### src/rtl/apb_subordinate_ni.sv
// APB completer end of the network interface.
// Each APB transfer from the local requester becomes one request packet on the
// TX FIFO; the matching response packet popped from the RX FIFO completes the
// transfer. Only one transfer is outstanding at a time, and a response timeout
// keeps a lost response from hanging the bus.

package ni_pkg;

    // APB request side, driven by the local requester
    typedef struct packed {
        logic [31:0] PADDR;
        logic        PSELx;
        logic        PENABLE;
        logic        PWRITE;
        logic [31:0] PWDATA;
    } apb_req_s;

    // APB completion side, driven back to the requester
    typedef struct packed {
        logic [31:0] PRDATA;
        logic        PREADY;
        logic        PSLVERR;
    } apb_resp_s;

    typedef struct packed {
        logic [14:0] data_bits;
    } flit_s;

    // Request: flit0 = {addr, write}; flits 1..3 carry the 32-bit write data
    typedef struct packed {
        flit_s [3:0] body_flit;
    } req_packet_s;

    // Response: flits 0..1 and flit2[14:13] carry read data, flit2[12] is the error
    typedef struct packed {
        flit_s [2:0] body_flit;
    } resp_packet_s;

    // Write data carried by a request packet
    function automatic logic [31:0] get_data(req_packet_s p);
        return {p.body_flit[1].data_bits,
                p.body_flit[2].data_bits,
                p.body_flit[3].data_bits[14:13]};
    endfunction

    // Build a request packet from the latched APB setup phase
    function automatic req_packet_s pack_req(logic pwrite, logic [13:0] paddr,
                                             logic [31:0] pwdata);
        req_packet_s p;
        p = '0;
        p.body_flit[0].data_bits        = {paddr, pwrite};
        p.body_flit[1].data_bits        = pwdata[31:17];
        p.body_flit[2].data_bits        = pwdata[16:2];
        p.body_flit[3].data_bits[14:13] = pwdata[1:0];
        return p;
    endfunction

    // Read data carried by a response packet
    function automatic logic [31:0] get_resp_data(resp_packet_s p);
        return {p.body_flit[0].data_bits,
                p.body_flit[1].data_bits,
                p.body_flit[2].data_bits[14:13]};
    endfunction

    // Error flag carried by a response packet
    function automatic logic get_resp_err(resp_packet_s p);
        return p.body_flit[2].data_bits[12];
    endfunction

endpackage

module apb_subordinate_ni
    import ni_pkg::*;
#(
    parameter int TIMEOUT_CYCLES = 1024,
    parameter int DROP_W         = 3
) (
    input  logic         PCLK,
    input  logic         PRESETn,
    input  apb_req_s     in_apb_sigs,
    output apb_resp_s    op_apb_sigs,
    output req_packet_s  out_trans_pkt,
    input  logic         tx_fifo_full,
    output logic         tx_fifo_wreq,
    input  resp_packet_s in_trans_pkt,
    input  logic         rx_fifo_empty,
    output logic         rx_fifo_rreq
);

    localparam int TO_W = (TIMEOUT_CYCLES > 1) ? $clog2(TIMEOUT_CYCLES) : 1;
    localparam logic [TO_W-1:0] TO_LAST =
        TO_W'((TIMEOUT_CYCLES > 0) ? TIMEOUT_CYCLES - 1 : 0);
    localparam logic [DROP_W-1:0] DROP_MAX = '1;

    typedef enum logic [2:0] {
        IDLE, PUSH, WAIT_RESP, POP, CAPT, DONE, DROP, DROP_W8
    } state_t;

    state_t state, state_nxt;

    // registered outputs and their next values
    logic [31:0]       prdata_q,  prdata_d;
    logic              pready_q,  pready_d;
    logic              pslverr_q, pslverr_d;
    logic              wreq_q,    wreq_d;
    logic              rreq_q,    rreq_d;
    req_packet_s       pkt_q,     pkt_d;

    // bookkeeping
    logic [TO_W-1:0]   to_cnt,    to_cnt_d;
    logic [DROP_W-1:0] drop_cnt,  drop_cnt_d;

    logic setup, access, timeout_hit;

    assign setup  = in_apb_sigs.PSELx & ~in_apb_sigs.PENABLE;
    assign access = in_apb_sigs.PSELx &  in_apb_sigs.PENABLE;

    // a zero TIMEOUT_CYCLES means wait for the response forever
    assign timeout_hit = (TIMEOUT_CYCLES != 0) && (to_cnt == TO_LAST);

    // Address bits above the packet field and the spare response bits are not carried
    logic unused_bits;
    assign unused_bits = ^{in_apb_sigs.PADDR[31:14],
                           in_trans_pkt.body_flit[2].data_bits[11:0]};

    // State register and all registered outputs
    always_ff @(posedge PCLK or negedge PRESETn) begin
        if (!PRESETn) begin
            state     <= IDLE;
            prdata_q  <= '0;
            pready_q  <= 1'b0;
            pslverr_q <= 1'b0;
            wreq_q    <= 1'b0;
            rreq_q    <= 1'b0;
            pkt_q     <= '0;
            to_cnt    <= '0;
            drop_cnt  <= '0;
        end else begin
            state     <= state_nxt;
            prdata_q  <= prdata_d;
            pready_q  <= pready_d;
            pslverr_q <= pslverr_d;
            wreq_q    <= wreq_d;
            rreq_q    <= rreq_d;
            pkt_q     <= pkt_d;
            to_cnt    <= to_cnt_d;
            drop_cnt  <= drop_cnt_d;
        end
    end

    // Next-state decode; a fresh setup phase wins over draining a stale response
    always_comb begin
        state_nxt = state;
        case (state)
            IDLE: begin
                if (setup)
                    state_nxt = PUSH;
                else if ((drop_cnt != '0) && !rx_fifo_empty)
                    state_nxt = DROP;
            end
            PUSH:      if (!tx_fifo_full) state_nxt = WAIT_RESP;
            WAIT_RESP: begin
                if (!rx_fifo_empty)
                    state_nxt = POP;
                else if (timeout_hit)
                    state_nxt = DONE;
            end
            POP:       state_nxt = CAPT;
            CAPT:      state_nxt = DONE;
            DONE:      state_nxt = IDLE;
            DROP:      state_nxt = DROP_W8;
            DROP_W8:   state_nxt = IDLE;
            default:   state_nxt = IDLE;
        endcase
    end

    // Output and datapath next values; strobes default low, data holds
    always_comb begin
        prdata_d   = prdata_q;
        pready_d   = 1'b0;
        pslverr_d  = pslverr_q;
        wreq_d     = 1'b0;
        rreq_d     = 1'b0;
        pkt_d      = pkt_q;
        to_cnt_d   = to_cnt;
        drop_cnt_d = drop_cnt;
        case (state)
            IDLE: begin
                pslverr_d = 1'b0;
                if (setup)
                    pkt_d = pack_req(in_apb_sigs.PWRITE, in_apb_sigs.PADDR[13:0],
                                     in_apb_sigs.PWRITE ? in_apb_sigs.PWDATA : 32'h0);
            end
            PUSH: begin
                if (!tx_fifo_full) begin
                    wreq_d   = 1'b1;
                    to_cnt_d = '0;
                end
            end
            WAIT_RESP: begin
                to_cnt_d = to_cnt + 1'b1;
                if (rx_fifo_empty && timeout_hit) begin
                    // forced error completion; the late response gets drained later
                    pslverr_d = 1'b1;
                    prdata_d  = '0;
                    if (drop_cnt != DROP_MAX)
                        drop_cnt_d = drop_cnt + 1'b1;
                end
            end
            POP:  rreq_d = 1'b1;
            CAPT: begin
                prdata_d  = get_resp_data(in_trans_pkt);
                pslverr_d = get_resp_err(in_trans_pkt);
            end
            DONE: begin
                // a requester that walked away gets no PREADY
                pready_d = access;
                if (!access)
                    pslverr_d = 1'b0;
            end
            DROP: begin
                rreq_d     = 1'b1;
                drop_cnt_d = drop_cnt - 1'b1;
            end
            default: ;
        endcase
    end

    assign op_apb_sigs.PRDATA  = prdata_q;
    assign op_apb_sigs.PREADY  = pready_q;
    assign op_apb_sigs.PSLVERR = pslverr_q;
    assign out_trans_pkt       = pkt_q;
    assign tx_fifo_wreq        = wreq_q;
    assign rx_fifo_rreq        = rreq_q;

endmodule

### config.mk
export PLATFORM = asap7
export DESIGN_NAME = apb_subordinate_ni
export DESIGN_NICKNAME = d
export VERILOG_FILES = /design/src/rtl/apb_subordinate_ni.sv
export SDC_FILE = /design/constraint.sdc
export NUM_CORES = 1
export LEC_CHECK = 0
export BUFFER_PORTS_ARGS = -buffer_cell BUFx4_ASAP7_75t_R
export CORE_MARGIN = 2
export CORE_UTILIZATION = 31
export CORNER = BC
export DETAILED_ROUTE_END_ITERATION = 10
export SLEW_MARGIN = 20
export SYNTH_ARGS = -nofsm -noshare
export SYNTH_HDL_FRONTEND = slang
export SYNTH_SLANG_ARGS = --single-unit
### constraint.sdc
# times in ps, capacitances in fF
create_clock -name PCLK -period 390 [get_ports PCLK]
set_input_delay 19.5 -clock PCLK [delete_from_list [all_inputs] [get_ports PCLK]]
set_output_delay 19.5 -clock PCLK [all_outputs]
set_load 0.5 [all_outputs]
== Yosys cells after proc, flatten, opt, wreduce, memory -nomap -nowiden ==
Index checks and enable logic that the tools add are counted.

* Bits in registers: 99
* Bits in latches: 0
* RAM bits: 0
* ROM bits: 0
* Bits of input ports: 116
* Output and inout bits: 96
* Logic and storage cells: 71
* Memories kept: 0

* Add/sub/neg operators: 3
* Multipliers: 0
* Div/mod/pow operators: 0
* $lt $le $gt $ge: 0
* Eq/ne operators: 15
* Shifts and indexed selects: 0
* Muxes and demuxes: 21
* Bitwise logic cells: 3
* Reductions and logical operators: 17

{| class="wikitable"
|+ Operators with widths
! cell !! number
|-
| 2-to-1 mux 32 bit || 2
|-
| one-hot mux 32 bit (2 select lines) || 1
|-
| 2-to-1 mux 3 bit || 7
|-
| one-hot mux 3 bit (7 select lines) || 1
|-
| one-hot mux 10 bit (2 select lines) || 1
|-
| == test 3 bit, second input constant || 4
|-
| adder 10 x 1 -> 10 bit, second input constant || 1
|-
| == test 10 bit, second input constant || 1
|-
| 2-to-1 mux 10 bit || 1
|-
| != test 3 bit, second input constant || 3
|-
| AND reduction 3 bit || 3
|-
| != test 2 bit, second input constant || 4
|-
| == test 3 x 2 -> 1 bit, second input constant || 2
|-
| 2-to-1 mux 1 bit || 6
|-
| one-hot mux 3 bit (2 select lines) || 1
|-
| AND reduction 2 bit || 3
|-
| nonzero test 2 bit || 3
|-
| one-hot mux 1 bit (4 select lines) || 1
|-
| nonzero test 4 bit || 1
|-
| OR reduction 2 bit || 2
|-
| adder 3 x 1 -> 3 bit, second input constant || 1
|-
| == test 3 x 1 -> 1 bit, second input constant || 1
|-
| logical NOT 3 bit || 1
|-
| nonzero test 3 bit || 1
|-
| 5 further kinds || 7
|}

== Logic depth before layout (Yosys ltp) ==
Gate-level depths: netlist of run 1.

* Depth after elaboration: 5
* Gate-level depth with buffers: 7
* Depth with buffers taken out: 5

== Worst setup path after synthesis of run 1 ==
No wires, ideal clock.

* Path kind: register to register
* Start: register to_cnt[2]
* End: register prdata_q[0]
* Library setup time: 5.3 ps
* Arrival time: 200.9 ps
* Slack: 183.8 ps
* Cell stages (with the launch flop): 7
* Buffers on the path: 1
* Period minus slack after synthesis: 206.2 ps
* Cell sequence: DFFASRHQNx1 > OR5x1 > OR3x1 > OR2x2 > OA21x2 > BUFx6f > AO22x2

* Longest elaborated chain between the ends: 4

{| class="wikitable"
|+ Ends and longest elaborated chain
! element !! RTL line !! RTL
|-
| from (decl) || 110 || <nowiki>logic [TO_W-1:0] to_cnt, to_cnt_d;</nowiki>
|-
| from (signal assigned) || 146 || <nowiki>to_cnt <= to_cnt_d;</nowiki>
|-
| == test 10 bit || 119 || <nowiki>assign timeout_hit = (TIMEOUT_CYCLES != 0) && (to_cnt == TO_LAST);</nowiki>
|-
| logical AND 1 bit || 202 || <nowiki>if (rx_fifo_empty && timeout_hit) begin</nowiki>
|-
| != test 2 bit (no line) || -- ||
|-
| AND reduction 2 bit (no line) || -- ||
|-
| to (signal assigned) || 140 || <nowiki>prdata_q <= prdata_d;</nowiki>
|-
| to (decl) || 102 || <nowiki>logic [31:0] prdata_q, prdata_d;</nowiki>
|}

Every way passes these cells.
A chain may end at the register's enable or synchronous reset.

== Worst setup path after layout of run 1 ==
* Start: register state[2]
* End: register pkt_q (netlist bit out_trans_pkt[5])

* Longest elaborated chain between the ends: 2

{| class="wikitable"
|+ Ends and longest elaborated chain
! element !! RTL line !! RTL
|-
| from (decl) || 99 || <nowiki>state_t state, state_nxt;</nowiki>
|-
| from (signal assigned) || 139 || <nowiki>state <= state_nxt;</nowiki>
|-
| logical NOT 3 bit || 187 || <nowiki>case (state)</nowiki>
|-
| AND reduction 2 bit (no line) || -- ||
|-
| to (signal assigned) || 145 || <nowiki>pkt_q <= pkt_d;</nowiki>
|-
| to (decl) || 107 || <nowiki>req_packet_s pkt_q, pkt_d;</nowiki>
|}

Every way passes these cells.

==> run summary, run 1 <==
GRT
-----------------------------------------------------------------------------------------------------------------
Total gr overflow ..................................................................................            0
Most congested layer reported by global routing ....................................................           M3
Fraction of M2 tracks used by global routing .......................................................       0.1295
Via count of the first global-routing pass .........................................................         5317
M3 usage in global routing .........................................................................       0.1299
Total routing resource utilization after global routing ............................................      0.06323
Global-route wire length before repair .............................................................      2843 um
M4 usage ...........................................................................................      0.02088
Pin count of the biggest net entering global routing ...............................................          100

ROUTE
-----------------------------------------------------------------------------------------------------------------
Number of violations reported at the end of detailed-routing iteration 0 ...........................          129
WL M4 ..............................................................................................       157 um
Number of antenna-violating nets in the routed design ..............................................            0
Number of detailed-route iterations in the first pass ..............................................            2
Wire length on M3 ..................................................................................       914 um
Vias after detailed routing ........................................................................         5680
Routed length on M2 ................................................................................       668 um
Wire length per cell after detailed routing ........................................................     1.991 um
Number of design rule violations left after detail routing .........................................            0
Overall routed net length ..........................................................................      1868 um
Drt via density ....................................................................................        6.055

STA
-----------------------------------------------------------------------------------------------------------------
Share of the clock period used by the worst path ...................................................       0.6974
Hold slack .........................................................................................     3.314 ps
Max Clock Skew .....................................................................................     2.946 ps
Setup TNS ..........................................................................................         0 ps
Peak Freq ..........................................................................................     3677 MHz
Total setup violations reported at the end of the flow .............................................            0
Transition time at the pin with the least slew margin ..............................................     209.9 ps
Hold Vio Cnt, Final ................................................................................            0
Shortest clock period the worst path allows after layout ...........................................     272.0 ps
Setup repair after global routing missed its margin ................................................        false
Number of max-slew violations in the final report ..................................................            0
Worst-case headroom to the max-slew limit ..........................................................       0.3441

LAYOUT
-----------------------------------------------------------------------------------------------------------------
Antenna diode count ................................................................................            0
Share of layout cells above drive strength 1 .......................................................       0.4555
Leading cell type in the layout, fill and taps excluded ............................................ BUFx4_ASAP7_75t_R
Most used cells in the layout excluding fill and tap cells ......................................... BUFx4_ASAP7_75t_R, BUFx2_ASAP7_75t_R, INVx1_ASAP7_75t_R, DFFASRHQNx1_ASAP7_75t_R, TIEHIx1_ASAP7_75t_R
Number of fill cells ...............................................................................         1070
Area growth from synthesis to final layout .........................................................       49.12%
Final #Nets ........................................................................................          943
Final core area utilization ........................................................................       0.4769

FLOORPLANNING
-----------------------------------------------------------------------------------------------------------------
Core region area ...................................................................................  209.4 sq um
Initial cell density of the core ...................................................................       0.3198
Placement Rows .....................................................................................           53
Die footprint ......................................................................................  349.6 sq um
Die width ..........................................................................................     18.70 um
# IOs ..............................................................................................          212
Die height .........................................................................................     18.70 um

STATUS
-----------------------------------------------------------------------------------------------------------------
Outcome ............................................................................................ finished clean

SETUP PATH
-----------------------------------------------------------------------------------------------------------------
Startpoint kind of the worst setup timing path .....................................................     register
Arr. time, crit path ...............................................................................       318 ps
Delay of the slowest cell on the worst path ........................................................        83 ps
Cell type of the slowest stage on the worst timing path ............................................ OR5x1_ASAP7_75t_R
Setup crit end kind ................................................................................     register
Critical path fanouts, max .........................................................................           26
Critical Setup Path Class .......................................................................... register to register
Crit-path cells .................................................................................... INVx1 -> OR5x1 -> BUFx6f -> AO21x1
Data required time of the critical path ............................................................       436 ps

CTS
-----------------------------------------------------------------------------------------------------------------
Clock H-tree levels ................................................................................            3
Buffers inserted during post-CTS setup optimization ................................................            0
CTS tree ...........................................................................................        built
Clock tree root buffer cell ........................................................................ BUFx4_ASAP7_75t_R
Worst-skew pair later-pin latency ..................................................................        49 ps
Number of buffers created by CTS ...................................................................            9
Clock Path Buffers .................................................................................            2
Cts-stage hold buffer count ........................................................................          115
Clock input transition at the sequential cells of the worst setup and hold paths ...................        24 ps
Count of cells resized by post-cts repair ..........................................................            0
Number of clock sinks ..............................................................................           99

POWER AND IR DROP
-----------------------------------------------------------------------------------------------------------------
Clock share of power ...............................................................................        0.136
Psw ................................................................................................     542.1 uW
Internal power .....................................................................................      1141 uW
Portion of total power attributed to combinational logic ...........................................        0.487
Proportion of total power due to net switching .....................................................       0.3221
Static Leak ........................................................................................   0.04693 uW
Power per cell area ................................................................................ 16850 nW/um^2
Peak ir drop on the vdd network ....................................................................     3.400 mV
Sequential fraction of design power ................................................................        0.377

SYNTHESIS
-----------------------------------------------------------------------------------------------------------------
Syn Std Cell Area ..................................................................................  66.97 sq um
Syn Area/Cell ...................................................................................... 0.1469 sq um
Post-synthesis sequential area ratio ...............................................................       0.5604
Post-synthesis share of cell area spent on and, or, nand and nor gates .............................       0.1298
Area share of xor/xnor cells in the synthesized design .............................................     0.002395
Main combinational cell family by area after synthesis ............................................. compound AO/OA/AOI/OAI gates
Total of flip-flops plus latches after synthesis ...................................................           99
Async S/R FF share, synth ..........................................................................        1.000
Netlist cell types .................................................................................           28
Arithmetic-cell share of the synthesized area counting full adders, half adders and majority gates .            0
Compound-gate portion of the synthesized area ......................................................       0.1957
Most used flip-flop cell after synthesis ........................................................... DFFASRHQNx1_ASAP7_75t_R
Post-Syn Instances .................................................................................          456
Warnings, synthesis ................................................................................            1

HOLD PATH
-----------------------------------------------------------------------------------------------------------------
Classification of the worst-slack hold path ........................................................ primary input to asynchronous set/reset pin

PLACEMENT
-----------------------------------------------------------------------------------------------------------------
Input/output buffers ...............................................................................          168
Weighted congestion at the end of routability-driven global placement ..............................       0.5638
Total half-perimeter wirelength after legalization and detailed placement ..........................      1350 um

FLOW RUN
-----------------------------------------------------------------------------------------------------------------
Count of maximum capacitance violations ............................................................            0

==> power by group through the flow <==
| stage | logic [uW] | clock network [uW] | registers [uW] |
|---|---|---|---|
| detailed placement | 794 | 0 | 646 |
| global placement | 787 | 0 | 645 |
| floorplan | 491 | 0 | 623 |
| finish | 819 | 229 | 634 |
| CTS | 824 | 235 | 635 |
| global route | 858 | 247 | 643 |
==> cell usage after synthesis (4+ instances only) <==
cell type | instances | area share
OAI21x1_ASAP7_75t_R | 8 | 0.014
AO21x1_ASAP7_75t_R | 55 | 0.072
OR2x2_ASAP7_75t_R | 6 | 0.0078
AO22x1_ASAP7_75t_R | 4 | 0.0078
AND3x1_ASAP7_75t_R | 42 | 0.055
DFFASRHQNx1_ASAP7_75t_R | 99 | 0.56
INVx1_ASAP7_75t_R | 99 | 0.065
OR3x1_ASAP7_75t_R | 9 | 0.012
BUFx2_ASAP7_75t_R | 36 | 0.039
AO22x2_ASAP7_75t_R | 30 | 0.065
NAND2x1_ASAP7_75t_R | 7 | 0.0091
OR5x1_ASAP7_75t_R | 4 | 0.0070
AND2x2_ASAP7_75t_R | 21 | 0.027
OR4x1_ASAP7_75t_R | 4 | 0.0061
OA21x2_ASAP7_75t_R | 13 | 0.020
==> path summary, 6_finish.rpt <==
path                                      start           endpoint  slack, ps  cells past startpoint
worst max register to register         state[2]   out_trans_pkt[5]        118                      4
worst min register to register        to_cnt[7]          to_cnt[7]         41                      1
worst max-delay path                   state[2]   out_trans_pkt[5]        118                      4
max in group asynchronous               PRESETn       prdata_q[18]        324                      2
worst min-delay path                    PRESETn  out_trans_pkt[15]          3                      2
min in group PCLK               in_apb_sigs[20]  out_trans_pkt[18]          5                      4
==> worst max-delay path: cells and delay by family, from the launching register on <==
family	cells	cell delay (ps)
AND/OR/NAND/NOR	1	83
buffers and inverters	2	79
AO/OA/AOI/OAI	1	21
flip-flops	1	79
==> per-stage QoR <==
stage	instances	setup WS (ps)	instance area, sq um	power [uW]
CTS	935	119.0	99.64	1694
global route	938	106.7	99.86	1748
finish	938	118.0	99.86	1683
floorplan	566	183.8	71.78	1115
global placement	804	123.7	89.27	1431
detailed placement	804	121.0	89.27	1440
==> routing by layer <==
layer,share of wire,vias up
M7,0,-
M6,0,0
M5,0.069,0
M4,0.084,127
M3,0.49,353
M2,0.36,3103
M1,-,2097
==> sequential cells by signal, indices dropped and copies added, names as in the netlist <==
signal / flops
out_trans_pkt: 47
prdata_q: 32
to_cnt: 10
drop_cnt: 3
state: 3
pready_q: 1
pslverr_q: 1
rx_fifo_rreq: 1
tx_fifo_wreq: 1
==> cells by family after synthesis <==
group | count (synthesis)
AO/OA/AOI/OAI | 119
flip-flops | 99
XOR/XNOR | 1
AND/OR/NAND/NOR | 97
other | 2
buffers and inverters | 138
==> area by class of cell <==
class	instances	area, sq um	share of cell area
flip-flops and latches	99	37.53	0.3758
clock inverters	4	0.5832	0.005840
tie cells	112	4.899	0.04906
repair buffers	289	26.07	0.2611
well taps	106	3.091	0.03095
clock buffers	12	1.400	0.01402
multi-input cells	217	21.96	0.2199
inverters	99	4.330	0.04336
(Power assumes the default switching activity.)
==> run 2: changes to the inputs <==
==> constraint.sdc (replaced) <==
# times in ps, capacitances in fF
create_clock -name PCLK -period 230 [get_ports PCLK]
set_input_delay 11.5 -clock PCLK [delete_from_list [all_inputs] [get_ports PCLK]]
set_output_delay 11.5 -clock PCLK [all_outputs]
set_load 0.5 [all_outputs]
==> run summary, run 2 (synthesis gave the netlist of run 1 again) <==
STATUS
-----------------------------------------------------------------------------------------------
Outcome .......................................................................... finished clean

STA
-----------------------------------------------------------------------------------------------
Peak Freq ........................................................................     4682 MHz   +27%
Share of the clock period used by the worst path .................................       0.9286   +0.2312
Hold Vio Cnt, Final ..............................................................            0   unchanged
Total setup violations reported at the end of the flow ...........................            0   unchanged
Max Clock Skew ...................................................................     3.453 ps   +0.5069 ps
Setup TNS ........................................................................         0 ps   unchanged
Worst-case headroom to the max-slew limit ........................................       0.3265   -0.01761
Worst Setup Slack, final .........................................................     16.43 ps   -101.6 ps
Transition time at the pin with the least slew margin ............................     215.5 ps   +5.636 ps
Shortest clock period the worst path allows after layout .........................     213.6 ps   -58.41 ps
Number of max-slew violations in the final report ................................            0   unchanged
Setup repair after global routing missed its margin ..............................        false

FLOORPLANNING
-----------------------------------------------------------------------------------------------
Die height .......................................................................     18.70 um   unchanged
Placement Rows ...................................................................           53   unchanged
Core region area .................................................................  209.4 sq um   unchanged
Die width ........................................................................     18.70 um   unchanged
Initial cell density of the core .................................................       0.3198   unchanged
Die footprint ....................................................................  349.6 sq um   unchanged
# IOs ............................................................................          212   unchanged

CTS
-----------------------------------------------------------------------------------------------
Worst-skew pair later-pin latency ................................................        50 ps   about the same
Count of cells resized by post-cts repair ........................................            0   unchanged
Number of buffers created by CTS .................................................            9   unchanged
Number of clock sinks ............................................................           99   unchanged
Clock input transition at the sequential cells of the worst setup and hold paths .        23 ps   -2 ps
Clock tree root buffer cell ...................................................... BUFx4_ASAP7_75t_R
Clock H-tree levels ..............................................................            3   unchanged
Clock Path Buffers ...............................................................            2   unchanged
Buffers inserted during post-CTS setup optimization ..............................            0   unchanged
CTS tree .........................................................................        built

PLACEMENT
-----------------------------------------------------------------------------------------------
Count of placed standard cells including taps ....................................          817   +1.6%
Worst slack, placed ..............................................................     3.943 ps   -117.1 ps
Total half-perimeter wirelength after legalization and detailed placement ........      1387 um   +2.8%
Weighted congestion at the end of routability-driven global placement ............       0.5563   -1.3%
Input/output buffers .............................................................          168   unchanged

ROUTE
-----------------------------------------------------------------------------------------------
Vias after detailed routing ......................................................         6126   +7.9%
Number of violations reported at the end of detailed-routing iteration 0 .........          150   +16%
Routed length on M2 ..............................................................       677 um   +1.3%
Drt via density ..................................................................        5.971   -1.4%
WL M4 ............................................................................       192 um   +22%
Wire length per cell after detailed routing ......................................     1.968 um   -1.2%
Number of detailed-route iterations in the first pass ............................            4   +2
Number of antenna-violating nets in the routed design ............................            0   unchanged
Number of design rule violations left after detail routing .......................            0   unchanged
Wire length on M3 ................................................................       993 um   +8.6%
Overall routed net length ........................................................      2019 um   +8.1%

GRT
-----------------------------------------------------------------------------------------------
Total routing resource utilization after global routing ..........................      0.06770   +0.004471
Via count of the first global-routing pass .......................................         5748   +8.1%
Pin count of the biggest net entering global routing .............................           56   -44%
Global-route wire length before repair ...........................................      3018 um   +6.2%
Total gr overflow ................................................................            0   unchanged

HOLD PATH
-----------------------------------------------------------------------------------------------
Classification of the worst-slack hold path ...................................... primary input to register
Startpoint of the tightest hold check path ....................................... in_trans_pkt[18]

SETUP PATH
-----------------------------------------------------------------------------------------------
Startpoint kind of the worst setup timing path ...................................     register
Cell type of the slowest stage on the worst timing path .......................... DFFASRHQNx1_ASAP7_75t_R
Critical Setup Path Class ........................................................ register to register
Critical register-to-register path startpoint ....................................    to_cnt[1]
Critical path fanouts, max .......................................................           16   -38%
Crit-path cells .................................................................. OR5x1 -> OR3x1 -> OR2x2 -> OA21x2 -> AO22x2
Setup crit end kind ..............................................................     register
Worst Setup SP ...................................................................    to_cnt[1]
Data required time of the critical path ..........................................       276 ps   -161 ps
Arr. time, crit path .............................................................       259 ps   -59 ps
Delay of the slowest cell on the worst path ......................................        54 ps   -29 ps

POWER AND IR DROP
-----------------------------------------------------------------------------------------------
Peak ir drop on the vdd network ..................................................     6.023 mV   +77%
Power per cell area .............................................................. 27110 nW/um^2   +61%
Static Leak ......................................................................   0.05154 uW   +9.8%

LAYOUT
-----------------------------------------------------------------------------------------------
Final cell count without fillers .................................................         1026   +9.4%
Final #Nets ......................................................................         1031   +9.3%
Leading cell type in the layout, fill and taps excluded .......................... BUFx2_ASAP7_75t_R
Area growth from synthesis to final layout .......................................       58.81%
Most used cells in the layout excluding fill and tap cells ....................... BUFx2_ASAP7_75t_R, BUFx4_ASAP7_75t_R, INVx1_ASAP7_75t_R, DFFASRHQNx1_ASAP7_75t_R, TIEHIx1_ASAP7_75t_R
Share of layout cells above drive strength 1 .....................................       0.5076   +0.05208
Final core area utilization ......................................................       0.5078   +0.03098
Flip-flop count of the largest register after layout .............................           47   unchanged
Antenna diode count ..............................................................            0   unchanged

FLOW RUN
-----------------------------------------------------------------------------------------------
Count of maximum capacitance violations ..........................................            0   unchanged

==> run 2: cell types whose count changed in the layout (fill, tap and decap cells not counted), sizes merged <==
cell,before,now
OA21,13,14
INV,102,103
BUF,301,387
==> run 2: path summary, 6_finish.rpt <==
| path | endpoint | slack [ps] | cells past startpoint |
|---|---|---|---|
| max | prdata_q[25] | 16 | 5 |
| min | prdata_q[5] | 3 | 4 |
| max reg2reg | prdata_q[25] | 16 | 5 |
| min reg2reg | to_cnt[7] | 42 | 1 |
| max in group asynchronous | prdata_q[22] | 130 | 5 |
| min in group asynchronous | prdata_q[28] | 10 | 5 |
==> run 2: final cells by class <==
type                            instances  area [sq um]
Fill cell                            1025         103.1
Inverter                               99         4.330
Multi-Input combinational cell        218         22.06
Sequential cell                        99         37.53
Timing Repair Buffer                  376         32.72
Clock inverter                          5        0.6561
Clock buffer                           11         1.064
Tie cell                              112         4.899
Tap cell                              106         3.091
==> run 2: where the power goes <==
part	switching (uW)	internal, uW
clock network	232	121
logic	609	874
registers	98.0	949
total	939	1940
==> run 2: metal layers <==
metal,part of all wire,global-route usage
M4,0.095,0.02246
M3,0.49,0.1380
M2,0.34,0.1362
M7,0,0
M6,0,0
M5,0.077,0.03510
==> run 2: stage by stage <==
step	hold WS (ps)	power, uW	cell area, sq um
2_1_floorplan	-5.404	1890	71.78
3_3_place_gp	31.81	2461	90.53
3_5_place_dp	31.86	2474	90.53
4_1_cts	-1.186	2888	104.4
5_1_grt	0.2256	2997	106.3
6_report	2.860	2883	106.3
==> run 2: critical path, delay by kind of cell, from the launching register on <==
family	cells	cell delay, ps
flops	1	54
simple gates	3	90
compound gates	2	61
==> run 2: timing repair <==
action                     4_1_cts  5_1_grt
hold buffers                   167       25
hold endpoints to repair       142       25
pin swaps                        1        1
gates cloned                     0        1
setup endpoints to repair        4       32
==> run 3: changes to the inputs <==
--- a/config.mk
+++ b/config.mk
@@ -5,8 +5,10 @@
 export SDC_FILE = /design/constraint.sdc
 export NUM_CORES = 1
 export LEC_CHECK = 0
+export ABC_CLOCK_PERIOD_IN_PS = 230
 export BUFFER_PORTS_ARGS = -buffer_cell BUFx4_ASAP7_75t_R
-export CORE_MARGIN = 2
+export CORE_ASPECT_RATIO = 1.2
+export CORE_MARGIN = 0.75
 export CORE_UTILIZATION = 31
 export CORNER = BC
 export DETAILED_ROUTE_END_ITERATION = 10
==> run summary, run 3 (synthesis gave the netlist of run 1 again) <==
SETUP PATH
-----------------------------------------------------------------------------------------------
Critical Setup Path Class ........................................................ register to register
Setup crit end kind ..............................................................     register
Cell type of the slowest stage on the worst timing path .......................... DFFASRHQNx1_ASAP7_75t_R
Cell family with most CP delay ................................................... simple AND/OR/NAND/NOR gates
Startpoint kind of the worst setup timing path ...................................     register
Data required time of the critical path ..........................................       275 ps   about the same
Critical path fanouts, max .......................................................           46   +30
Delay of the slowest cell on the worst path ......................................        62 ps   +8 ps
Crit-path cells .................................................................. INVx1 -> OR5x1 -> BUFx6f -> OR2x2 -> OA21x2
Buffers & Inverters on Critical Path .............................................            2   +2
Arr. time, crit path .............................................................       268 ps   +8 ps

STA
-----------------------------------------------------------------------------------------------
Max Clock Skew ...................................................................     3.834 ps   +0.3817 ps
Hold Vio Cnt, Final ..............................................................            0   unchanged
Setup TNS ........................................................................         0 ps   unchanged
Peak Freq ........................................................................     4494 MHz   -4.0%
Setup repair after global routing missed its margin ..............................        false
Worst Setup Slack, final .........................................................     7.469 ps   -8.959 ps
Worst-case headroom to the max-slew limit ........................................       0.6182   +0.2917
Total setup violations reported at the end of the flow ...........................            0   unchanged
Transition time at the pin with the least slew margin ............................     122.2 ps   -93.36 ps
Share of the clock period used by the worst path .................................       0.9675   +0.03895
Shortest clock period the worst path allows after layout .........................     222.5 ps   +8.959 ps
Number of max-slew violations in the final report ................................            0   unchanged

LAYOUT
-----------------------------------------------------------------------------------------------
Share of layout cells above drive strength 1 .....................................       0.5011   -0.006507
Antenna diode count ..............................................................            0   unchanged
Area growth from synthesis to final layout .......................................       58.26%
Leading cell type in the layout, fill and taps excluded .......................... BUFx2_ASAP7_75t_R
Most used cells in the layout excluding fill and tap cells ....................... BUFx2_ASAP7_75t_R, BUFx4_ASAP7_75t_R, INVx1_ASAP7_75t_R, DFFASRHQNx1_ASAP7_75t_R, TIEHIx1_ASAP7_75t_R
Cell area after layout ...........................................................  106.0 sq um   -0.34%
Final #Nets ......................................................................         1019   -1.2%
Flip-flop count of the largest register after layout .............................           47   unchanged

STATUS
-----------------------------------------------------------------------------------------------
Outcome .......................................................................... finished clean

GRT
-----------------------------------------------------------------------------------------------
Pin count of the biggest net entering global routing .............................           48   -14%
Via count of the first global-routing pass .......................................         5888   +2.4%
Global-route wire length before repair ...........................................      2777 um   -8.0%
Total gr overflow ................................................................            0   unchanged
Total routing resource utilization after global routing ..........................      0.08137   +0.01367

CTS
-----------------------------------------------------------------------------------------------
Clock Path Buffers ...............................................................            2   unchanged
Clock input transition at the sequential cells of the worst setup and hold paths .        21 ps   -2 ps
Number of buffers created by CTS .................................................            9   unchanged
Number of clock sinks ............................................................           99   unchanged
Count of cells resized by post-cts repair ........................................            0   unchanged
Clock tree root buffer cell ...................................................... BUFx4_ASAP7_75t_R
CTS tree .........................................................................        built
Clock H-tree levels ..............................................................            3   unchanged
Worst-skew pair later-pin latency ................................................        50 ps   about the same

HOLD PATH
-----------------------------------------------------------------------------------------------
Classification of the worst-slack hold path ...................................... primary input to register

POWER AND IR DROP
-----------------------------------------------------------------------------------------------
Sequential fraction of design power ..............................................        0.358   -0.005
Clock share of power .............................................................        0.135   +0.013
Peak ir drop on the vdd network ..................................................     5.926 mV   -1.6%
Power per cell area .............................................................. 27780 nW/um^2   +2.5%
Internal power ...................................................................      2013 uW   +3.6%
Proportion of total power due to net switching ...................................       0.3161   -0.009713
Static Leak ......................................................................   0.05131 uW   -0.45%
Portion of total power attributed to combinational logic .........................        0.507   -0.007
Psw ..............................................................................     930.7 uW   -0.94%

FLOORPLANNING
-----------------------------------------------------------------------------------------------
Die width ........................................................................     14.92 um   -20%
Die height .......................................................................     17.60 um   -5.9%
Initial cell density of the core .................................................       0.3139   -0.005879
# IOs ............................................................................          212   unchanged
Die footprint ....................................................................  262.5 sq um   -25%
Placement Rows ...................................................................           59   +11%
Core region area .................................................................  213.3 sq um   +1.9%

ROUTE
-----------------------------------------------------------------------------------------------
Number of detailed-route iterations in the first pass ............................            4   unchanged
Overall routed net length ........................................................      1739 um   -14%
Vias after detailed routing ......................................................         5934   -3.1%
Number of design rule violations left after detail routing .......................            0   unchanged
Number of violations reported at the end of detailed-routing iteration 0 .........          140   -6.7%
Drt via density ..................................................................        5.784   -3.1%
Number of antenna-violating nets in the routed design ............................            0   unchanged
Wire length per cell after detailed routing ......................................     1.695 um   -14%

PLACEMENT
-----------------------------------------------------------------------------------------------
Total half-perimeter wirelength after legalization and detailed placement ........      1144 um   -18%
Worst slack, placed ..............................................................     1.258 ps   -2.685 ps
Placed cell areas ................................................................  90.67 sq um   +0.16%
Weighted congestion at the end of routability-driven global placement ............       0.5594   +0.56%
Input/output buffers .............................................................          168   unchanged

FLOW RUN
-----------------------------------------------------------------------------------------------
Count of maximum capacitance violations ..........................................            0   unchanged

run 3: changes by cell type in the layout (fill, tap and decap cells not counted), sizes merged:
cell / before / now
BUF: 387 / 375
CKINVDC: 1 / 0
OA21: 14 / 15
run 3: layout make-up:
cell class / instances / area, sq um
sequential: 99 / 37.53
multi-input combinational: 219 / 22.16
fill: 1062 / 107.4
timing repair buffer: 363 / 31.80
clock inverter: 4 / 0.3645
clock buffer: 12 / 1.458
tap: 118 / 3.441
tie: 112 / 4.899
inverter: 99 / 4.330
run 3: stage by stage:
stage / util / power, uW / hold WS [ps] / instances
2_1_floorplan: - / 1890 / -5.404 / 566
3_3_place_gp: 0.4250 / 2438 / 32.26 / 826
3_5_place_dp: 0.4250 / 2452 / 32.28 / 826
4_1_cts: 0.4918 / 2944 / -10.75 / 1012
5_1_grt: 0.4968 / 3053 / 0.01555 / 1026
6_report: 0.4968 / 2944 / 2.769 / 1026
run 3: worst register-to-register path, delay by kind of cell (launching register included):
kind / cells / stage delay (ps)
simple gates: 2 / 88
buf+inv: 2 / 58
compound gates: 1 / 12
flops: 1 / 62
run 3: path summary, 6_finish.rpt:
kind	start	to	slack, ps	cells after the start
worst max-delay path	state[2]	out_trans_pkt[10]	7	5
worst min-delay path	in_apb_sigs[39]	out_trans_pkt[5]	3	4
worst max register to register	state[2]	out_trans_pkt[10]	7	5
worst min register to register	to_cnt[7]	to_cnt[7]	42	1
max in group asynchronous	PRESETn	out_trans_pkt[5]	151	5
min in group asynchronous	PRESETn	out_trans_pkt[39]	4	4
run 3: power by group through the flow:
stage	clock (uW)	combinational (uW)	sequential, uW
floorplan	0	833	1060
global placement	0	1370	1070
detailed placement	0	1380	1070
CTS	406	1480	1050
global route	424	1560	1070
finish	397	1490	1050
run 3: what timing repair did:
item / 4_1_cts / 5_1_grt
endpoints found under the setup margin: 29 / 5
setup buffers: 0 / 1
hold buffers: 169 / 12
endpoints found under the hold margin: 147 / 12
gates cloned: 1 / 1
pin swaps: 1 / 2
run 3: layer usage:
metal | vias up | routed length [um] | share of wire | track usage
M1 | 2253 | - | - | -
M2 | 3187 | 621 | 0.36 | 0.1698
M3 | 359 | 887 | 0.51 | 0.1747
M4 | 135 | 127 | 0.073 | 0.02149
M5 | 0 | 103 | 0.059 | 0.03186
M6 | 0 | 0 | 0 | 0
M7 | - | 0 | 0 | 0
